===== config.mk =====
export PLATFORM = asap7
export DESIGN_NAME = pfs32_pipe
export DESIGN_NICKNAME = d
export VERILOG_FILES = /design/src/rtl/pfs32_pipe.sv
export SDC_FILE = /design/constraint.sdc
export NUM_CORES = 1
export LEC_CHECK = 0
export CAP_MARGIN = 30
export CELL_PAD_IN_SITES_DETAIL_PLACEMENT = 0
export CELL_PAD_IN_SITES_GLOBAL_PLACEMENT = 1
export CORE_MARGIN = 0.5
export CORE_UTILIZATION = 55
export CORNER = TC
export CTS_CLUSTER_SIZE = 10
export DETAILED_ROUTE_END_ITERATION = 6
export DONT_BUFFER_PORTS = 1
export HOLD_SLACK_MARGIN = 15.0
export PLACE_DENSITY_LB_ADDON = 0.1
export SYNTH_ARGS = -nofsm -noshare
export SYNTH_HDL_FRONTEND = slang
export SYNTH_SLANG_ARGS = --single-unit

===== constraint.sdc =====
# times in ps, capacitances in fF
create_clock -name clk -period 500 [get_ports clk]
set_input_delay 25 -clock clk [delete_from_list [all_inputs] [get_ports clk]]
set_output_delay 25 -clock clk [all_outputs]
set_load 5 [all_outputs]

===== src/rtl/pfs32_pipe.sv =====
// pfs32_pipe: three-stage pipelined Kogge-Stone subtractor, d = a - b - bin.
// Computed as a + ~b + ~bin; bout is the inverted carry out of the MSB.
// Valid/ready on both sides with full back-pressure. Stages can stall one at a time.
// Ports:
//   clk, rst_n            clock, asynchronous active-low reset
//   in_valid/in_ready     operand handshake (in_ready is combinational from out_ready)
//   a, b, bin             minuend, subtrahend, borrow-in
//   out_valid/out_ready   result handshake
//   d, bout               difference and borrow-out (registered)
//   ovf, zero             signed overflow / zero flags (registered)
// Optional feature: define PFS_FLAGS_EN to build the ovf/zero flag logic.
// Without it, ovf and zero are tied to 0.
module pfs32_pipe #(
  parameter int unsigned WIDTH = 32
) (
  input  logic             clk,
  input  logic             rst_n,
  input  logic             in_valid,
  output logic             in_ready,
  input  logic [WIDTH-1:0] a,
  input  logic [WIDTH-1:0] b,
  input  logic             bin,
  output logic             out_valid,
  input  logic             out_ready,
  output logic [WIDTH-1:0] d,
  output logic             bout,
  output logic             ovf,
  output logic             zero
);

  localparam int          LVLS  = $clog2(WIDTH);
  localparam int          LVL_A = (LVLS + 1) / 2;
  localparam int unsigned MSB   = WIDTH - 1;

  // Stage valid bits and stall chain.
  logic r1_v, r2_v, r3_v;
  logic w_en1, w_en2, w_en3;

  assign w_en3    = !r3_v | out_ready;
  assign w_en2    = !r2_v | w_en3;
  assign w_en1    = !r1_v | w_en2;
  assign in_ready = w_en1;

  // S1 registers: operands with b inverted and the carry-in derived from bin.
  logic [WIDTH-1:0] r1_a, r1_nb;
  logic             r1_cin;

  always_ff @(posedge clk or negedge rst_n) begin
    if (!rst_n) begin
      r1_v   <= 1'b0;
      r1_a   <= '0;
      r1_nb  <= '0;
      r1_cin <= 1'b0;
    end else if (w_en1) begin
      r1_v   <= in_valid;
      r1_a   <= a;
      r1_nb  <= ~b;
      r1_cin <= ~bin;
    end
  end

  // Bitwise propagate/generate for the S1 operands.
  logic [WIDTH-1:0] w_p0, w_g0;
  assign w_p0 = r1_a ^ r1_nb;
  assign w_g0 = r1_a & r1_nb;

  // First half of the prefix tree. Carry-in is folded into bit 0 generate,
  // so G[i] becomes the carry into bit i+1.
  logic [WIDTH-1:0] w_ga, w_pa;

  always_comb begin : c_tree_a
    logic [WIDTH-1:0] g, p;
    g    = w_g0;
    p    = w_p0;
    g[0] = w_g0[0] | (w_p0[0] & r1_cin);
    for (int k = 0; k < LVL_A; k++) begin
      for (int i = int'(WIDTH) - 1; i >= (1 << k); i--) begin
        g[i] = g[i] | (p[i] & g[i - (1 << k)]);
        p[i] = p[i] & p[i - (1 << k)];
      end
    end
    w_ga = g;
    w_pa = p;
  end

  // S2 registers: partial group (G,P), bitwise propagate, carry-in.
  logic [WIDTH-1:0] r2_g, r2_p, r2_p0;
  logic             r2_cin;

  always_ff @(posedge clk or negedge rst_n) begin
    if (!rst_n) begin
      r2_v   <= 1'b0;
      r2_g   <= '0;
      r2_p   <= '0;
      r2_p0  <= '0;
      r2_cin <= 1'b0;
    end else if (w_en2) begin
      r2_v   <= r1_v;
      r2_g   <= w_ga;
      r2_p   <= w_pa;
      r2_p0  <= w_p0;
      r2_cin <= r1_cin;
    end
  end

  // Second half of the prefix tree, then the sum and carry out.
  logic [WIDTH-1:0] w_gb, w_carry, w_diff;
  logic             w_cout;

  always_comb begin : c_tree_b
    logic [WIDTH-1:0] g, p;
    g = r2_g;
    p = r2_p;
    for (int k = LVL_A; k < LVLS; k++) begin
      for (int i = int'(WIDTH) - 1; i >= (1 << k); i--) begin
        g[i] = g[i] | (p[i] & g[i - (1 << k)]);
        p[i] = p[i] & p[i - (1 << k)];
      end
    end
    w_gb = g;
  end

  assign w_carry = {w_gb[WIDTH-2:0], r2_cin};
  assign w_diff  = r2_p0 ^ w_carry;
  assign w_cout  = w_gb[MSB];

  // S3 registers drive the outputs directly.
  logic [WIDTH-1:0] r3_d;
  logic             r3_bout;

  always_ff @(posedge clk or negedge rst_n) begin
    if (!rst_n) begin
      r3_v    <= 1'b0;
      r3_d    <= '0;
      r3_bout <= 1'b0;
    end else if (w_en3) begin
      r3_v    <= r2_v;
      r3_d    <= w_diff;
      r3_bout <= ~w_cout;
    end
  end

  assign out_valid = r3_v;
  assign d         = r3_d;
  assign bout      = r3_bout;

`ifdef PFS_FLAGS_EN
  // Sign bits of a and b travel alongside the tree for the overflow flag.
  logic r2_a_msb, r2_b_msb;
  logic r3_ovf, r3_zero;

  always_ff @(posedge clk or negedge rst_n) begin
    if (!rst_n) begin
      r2_a_msb <= 1'b0;
      r2_b_msb <= 1'b0;
    end else if (w_en2) begin
      r2_a_msb <= r1_a[MSB];
      r2_b_msb <= ~r1_nb[MSB];
    end
  end

  always_ff @(posedge clk or negedge rst_n) begin
    if (!rst_n) begin
      r3_ovf  <= 1'b0;
      r3_zero <= 1'b0;
    end else if (w_en3) begin
      r3_ovf  <= (r2_a_msb != r2_b_msb) & (w_diff[MSB] != r2_a_msb);
      r3_zero <= ~|w_diff;
    end
  end

  assign ovf  = r3_ovf;
  assign zero = r3_zero;
`else
  assign ovf  = 1'b0;
  assign zero = 1'b0;
`endif

endmodule

# Word level (Yosys, flattened, before mapping)
# Index checks and enable logic that the tools add are counted.
[totals]
regBits = 198
input_bits = 69
out_inout_bits = 37
word_cells = 389
[classes]
bitwise_logic = 374
n_reduce_logical = 3
[ops]
columns = ["cell", "n"]
rows = [
  ["bitwise AND 1 bit", 235],
  ["OR 1 bit", 133],
  ["bitwise XOR 32 bit", 2],
  ["bitwise AND 32 bit", 1],
  ["inverter 32 bit", 1],
  ["logical NOT 1 bit", 3],
  ["inverter 1 bit", 2],
]

# Depth between registers and ports, before layout
[logic_depth]
word_depth = 9
ltp_mapped = 7

# Worst setup path before layout
# No wires, ideal clock.
[synth_path]
kind = "flip-flop to flip-flop"
startpoint = "reg r3_v (netlist: out_valid)"
endpoint = "reg r1_nb[18]"
arrival_ps = 230.0
t_required_ps = 477.9
path_slack_ps = 247.9
path_stages_with_launch = 8
period_less_slack_ps = 252.1
cell_sequence = "DFFASRHQNx1 > OR3x1 > BUFx6f > NOR2x2 > INVx4 > BUFx12f > BUFx12f > AOI21x1"
[synth_between]
elab_chain_cells = 4
[synth_rtl]
columns = ["item", "line_no", "text"]
rows = [
  ["start: declaration", "36", "logic r1_v, r2_v, r3_v;"],
  ["start signal: assignment", "137", "r3_v <= r2_v;"],
  ["logical NOT 1 bit", "39", "assign w_en3 = !r3_v | out_ready;"],
  ["OR 1 bit", "39", ""],
  ["OR 1 bit", "40", "assign w_en2 = !r2_v | w_en3;"],
  ["OR 1 bit", "41", "assign w_en1 = !r1_v | w_en2;"],
  ["named net in_ready", "19", "output logic in_ready,"],
  ["end signal: assignment", "57", "r1_nb <= ~b;"],
  ["end: declaration", "45", "logic [WIDTH-1:0] r1_a, r1_nb;"],
]
# The timed path passes the listed nets, and every way through them passes these cells.
# A chain may end at the register's enable or synchronous reset.

# Final worst setup path
[layout_path]
startpoint = "reg r3_v (netlist: out_valid)"
endpoint = "reg r2_g[14]"
[layout_between]
elab_chain_cells = 3
[layout_rtl]
columns = ["item", "line_no", "text"]
rows = [
  ["logical NOT 1 bit", "39", ""],
  ["OR 1 bit", "39", ""],
  ["OR 1 bit", "40", ""],
  ["end signal: assignment", "99", "r2_g <= w_ga;"],
  ["end: declaration", "87", "logic [WIDTH-1:0] r2_g, r2_p, r2_p0;"],
]
# Every way passes these cells.

==> flow_metrics.py <==
metrics = {
    "placement": {
        "place_area_um2": 158,
        "port_buffers": 0,
        "globalplace.congestion": 0.563,
        "dp.cells": 1252,
        "post-place-ws_ps": 153,
        "dpl.hpwl_mm": 1.95,
    },
    "worst_setup_path": {
        "crit_fanout": 63,
        "worst_ep_required_time_ps": 567,
        "path_class": "flip-flop to flip-flop",
        "arrival_ps": 437,
        "cp-start-kind": "flip-flop",
        "cp-startpoint": "out_valid",
        "endpoint_kind": "flip-flop",
        "timing.rr.start": "out_valid",
    },
    "synthesis": {
        "synth_top_flop_cell": "DFFASRHQNx1",
        "synth_seq_cells": 190,
        "synth.area.top_cells": "DFFASRHQNx1 48%, XOR2x2 5.2%, AND2x2 4.8%",
        "synth_area_um2": 151,
        "ys_warn_count": 1,
        "yosysTopAreaCell": "DFFASRHQNx1",
        "synth.avg_cell_area_um2": 0.152,
        "synth_top_area_frac": 0.477,
        "yosys.cell_count.top_type": "DFFASRHQNx1",
        "synthDistinctLibCells": 43,
        "postSynthCellCount": 992,
        "synthArstFlopShare": 1.00,
        "seq_area_frac_synth": 0.477,
        "synth_commonest_cells": "190 x DFFASRHQNx1, 98 x INVx1, 82 x AND2x2, 82 x AO21x1, 65 x NAND2x1",
    },
    "cts": {
        "cts_made_buffers": 17,
        "cts_setup_buffers": 0,
        "clock-root-buffer": "BUFx4",
        "clkTransAtPathRegs_ps": 18,
        "cts_tree": "built",
        "h-tree-depth": 4,
        "cts.sinks": 190,
        "holdBufCountCts": 260,
        "clk_latency_ps": 89,
        "cts_buffer_depth": 2,
    },
    "timing": {
        "tightestPinTransition_ps": 241,
        "finalSetupTns_ps": 0,
        "finClkSkew_ps": 8.10,
        "finalHoldViolCount": 0,
        "max_freq_ghz": 2.70,
        "setup_violations": 0,
        "rsz0062_at_grt": "false",
        "period_minus_slack_ps": 370,
        "final_max_slew_viol_count": 0,
        "final.setup.worst_slack_ps": 130,
        "relSlewSlack": 0.246,
        "fin_crit_sh": 0.741,
    },
    "floorplanning": {
        "die_w_um": 17.6,
        "core_area_um2": 271,
        "die_y_um": 17.6,
        "pin_count": 106,
        "die_area_um2": 308,
        "rows": 61,
        "initial_core_util": 0.556,
    },
    "layout": {
        "syn2layout_area_growth_pct": 26.5,
        "finalNonFillerCells": 1648,
        "fin_nets": 1582,
        "drive_gt1_frac": 0.429,
        "final_area_um2": 191,
        "antennaDiodeCount": 0,
        "fin_util": 0.703,
    },
    "drt": {
        "vias": 11600,
        "wl_m3_mm": 1.60,
        "wl_per_cell_um": 2.05,
        "first_pass_iters": 4,
        "m2_length_mm": 1.32,
        "viasPerCell": 7.04,
        "drt_iter0_drc": 366,
        "wl_m4_um": 412,
        "ant_nets": 0,
        "route.detailed.drc": 0,
        "wl_mm": 3.38,
    },
    "power": {
        "power.switching_mw": 0.574,
        "p_int_mw": 0.953,
        "combinationalPowerShare": 0.382,
        "leakagePower_nw": 125,
        "p_clk_frac": 0.234,
        "cellPowerDensity_nw_per_um2": 8000,
        "switching_share": 0.376,
        "ir_worst_vdd_v": 0.00521,
        "p_seq_frac": 0.384,
    },
    "run": {
        "max_cap_violations": 0,
    },
    "grt": {
        "grt_pass1_wl_mm": 4.88,
        "grt_use_total": 0.124,
        "globalRouteOverflowTotal": 0,
        "grt_max_degree": 123,
        "grt_pass1_vias": 9500,
    },
    "hold_path": {
        "min-delay-start": "out_ready",
        "hold_path.class": "input port to flip-flop",
    },
    "status": {
        "status": "complete, no violations",
    },
}
## power groups by stage
stage | clock [mW] | combinational (mW) | sequential, mW
final | 0.357 | 0.584 | 0.586
after global placement | 0 | 0.495 | 0.594
after floorplan | 0 | 0.471 | 0.577
after detailed placement | 0 | 0.497 | 0.595
after global routing | 0.371 | 0.610 | 0.593
after CTS | 0.358 | 0.560 | 0.586
## stage by stage
step	total power, mW	hold WS, ps
after floorplan	1.05	3.84
final	1.53	14.4
after global routing	1.57	14.1
after CTS	1.50	-29.4
after global placement	1.09	8.01
after detailed placement	1.09	7.39
## per-layer routing
metal,vias up,GRT usage,part of all wire
M3,930,0.223,0.47
M5,0,0.0224,0.015
M7,-,0,0
M6,0,0,0
M4,71,0.0311,0.12
M1,4231,-,-
M2,6377,0.343,0.39
## sequential cells by signal (all words and copies together), names as in the netlist
| signal | count |
|---|---|
| r2_cin | 1 |
| r1_v | 1 |
| r1_cin | 1 |
| r2_p | 25 |
| out_valid | 1 |
| r2_g | 32 |
| r1_nb | 32 |
| r1_a | 32 |
| d | 32 |
| r2_v | 1 |
| bout | 1 |
| r2_p0 | 31 |
## final timing paths
kind                             end  slack (ps)  depth (start not counted)
hold reg to reg              r2_p[8]          56                          1
hold / removal              r2_p[30]          14                          3
setup reg to reg            r2_g[14]         130                          5
min in group asynchronous  r1_nb[27]          15                          5
max in group asynchronous    r2_g[5]         408                          5
setup / recovery            r2_g[14]         130                          5
## worst max-delay path, cell delays in order (launching register included)
cell and delay (ps):
DFFASRHQNx1 76, OR3x1 34, BUFx3 72, AND3x1 68, AND3x1 29, AO221x1 25
## layout by cell type (no fill, tap or decap), types with 4 or more instances in the layout
cell type	count
BUFx2	362
DFFASRHQNx1	190
TIEHIx1	190
INVx1	98
AND2x2	82
AO21x1	82
NAND2x1	65
OA21x2	57
NOR2x1	52
XOR2x2	49
AOI21x1	36
AND4x1	27
OR3x1	25
AO221x1	24
AND3x1	20
OA211x2	19
AO32x1	17
BUFx10	16
OAI21x1	14
OR2x2	12
OAI22x1	10
MAJx2	10
AOI211x1	9
XNOR2x2	9
BUFx3	5
BUFx8	4
## cell families after synthesis
kind of cell | share of synthesized area
adders and majority gates | 0.00870
other | 0.000580
buffers and inverters | 0.0638
and+or+nand+nor | 0.172
xor gates and xnor gates | 0.0617
DFF | 0.477
AOI/OAI and AO/OA | 0.215
## layout make-up
type                            instances  area, um^2
Tie cell                              192        8.40
Clock inverter                         13        2.30
Fill cell                            1255        80.4
Inverter                               99        4.37
Sequential cell                       190        72.0
Timing Repair Buffer                  370        27.4
Tap cell                              122        3.56
Clock buffer                           19        3.62
Multi-Input combinational cell        643        69.1
Power figures use the tool's default switching activity.
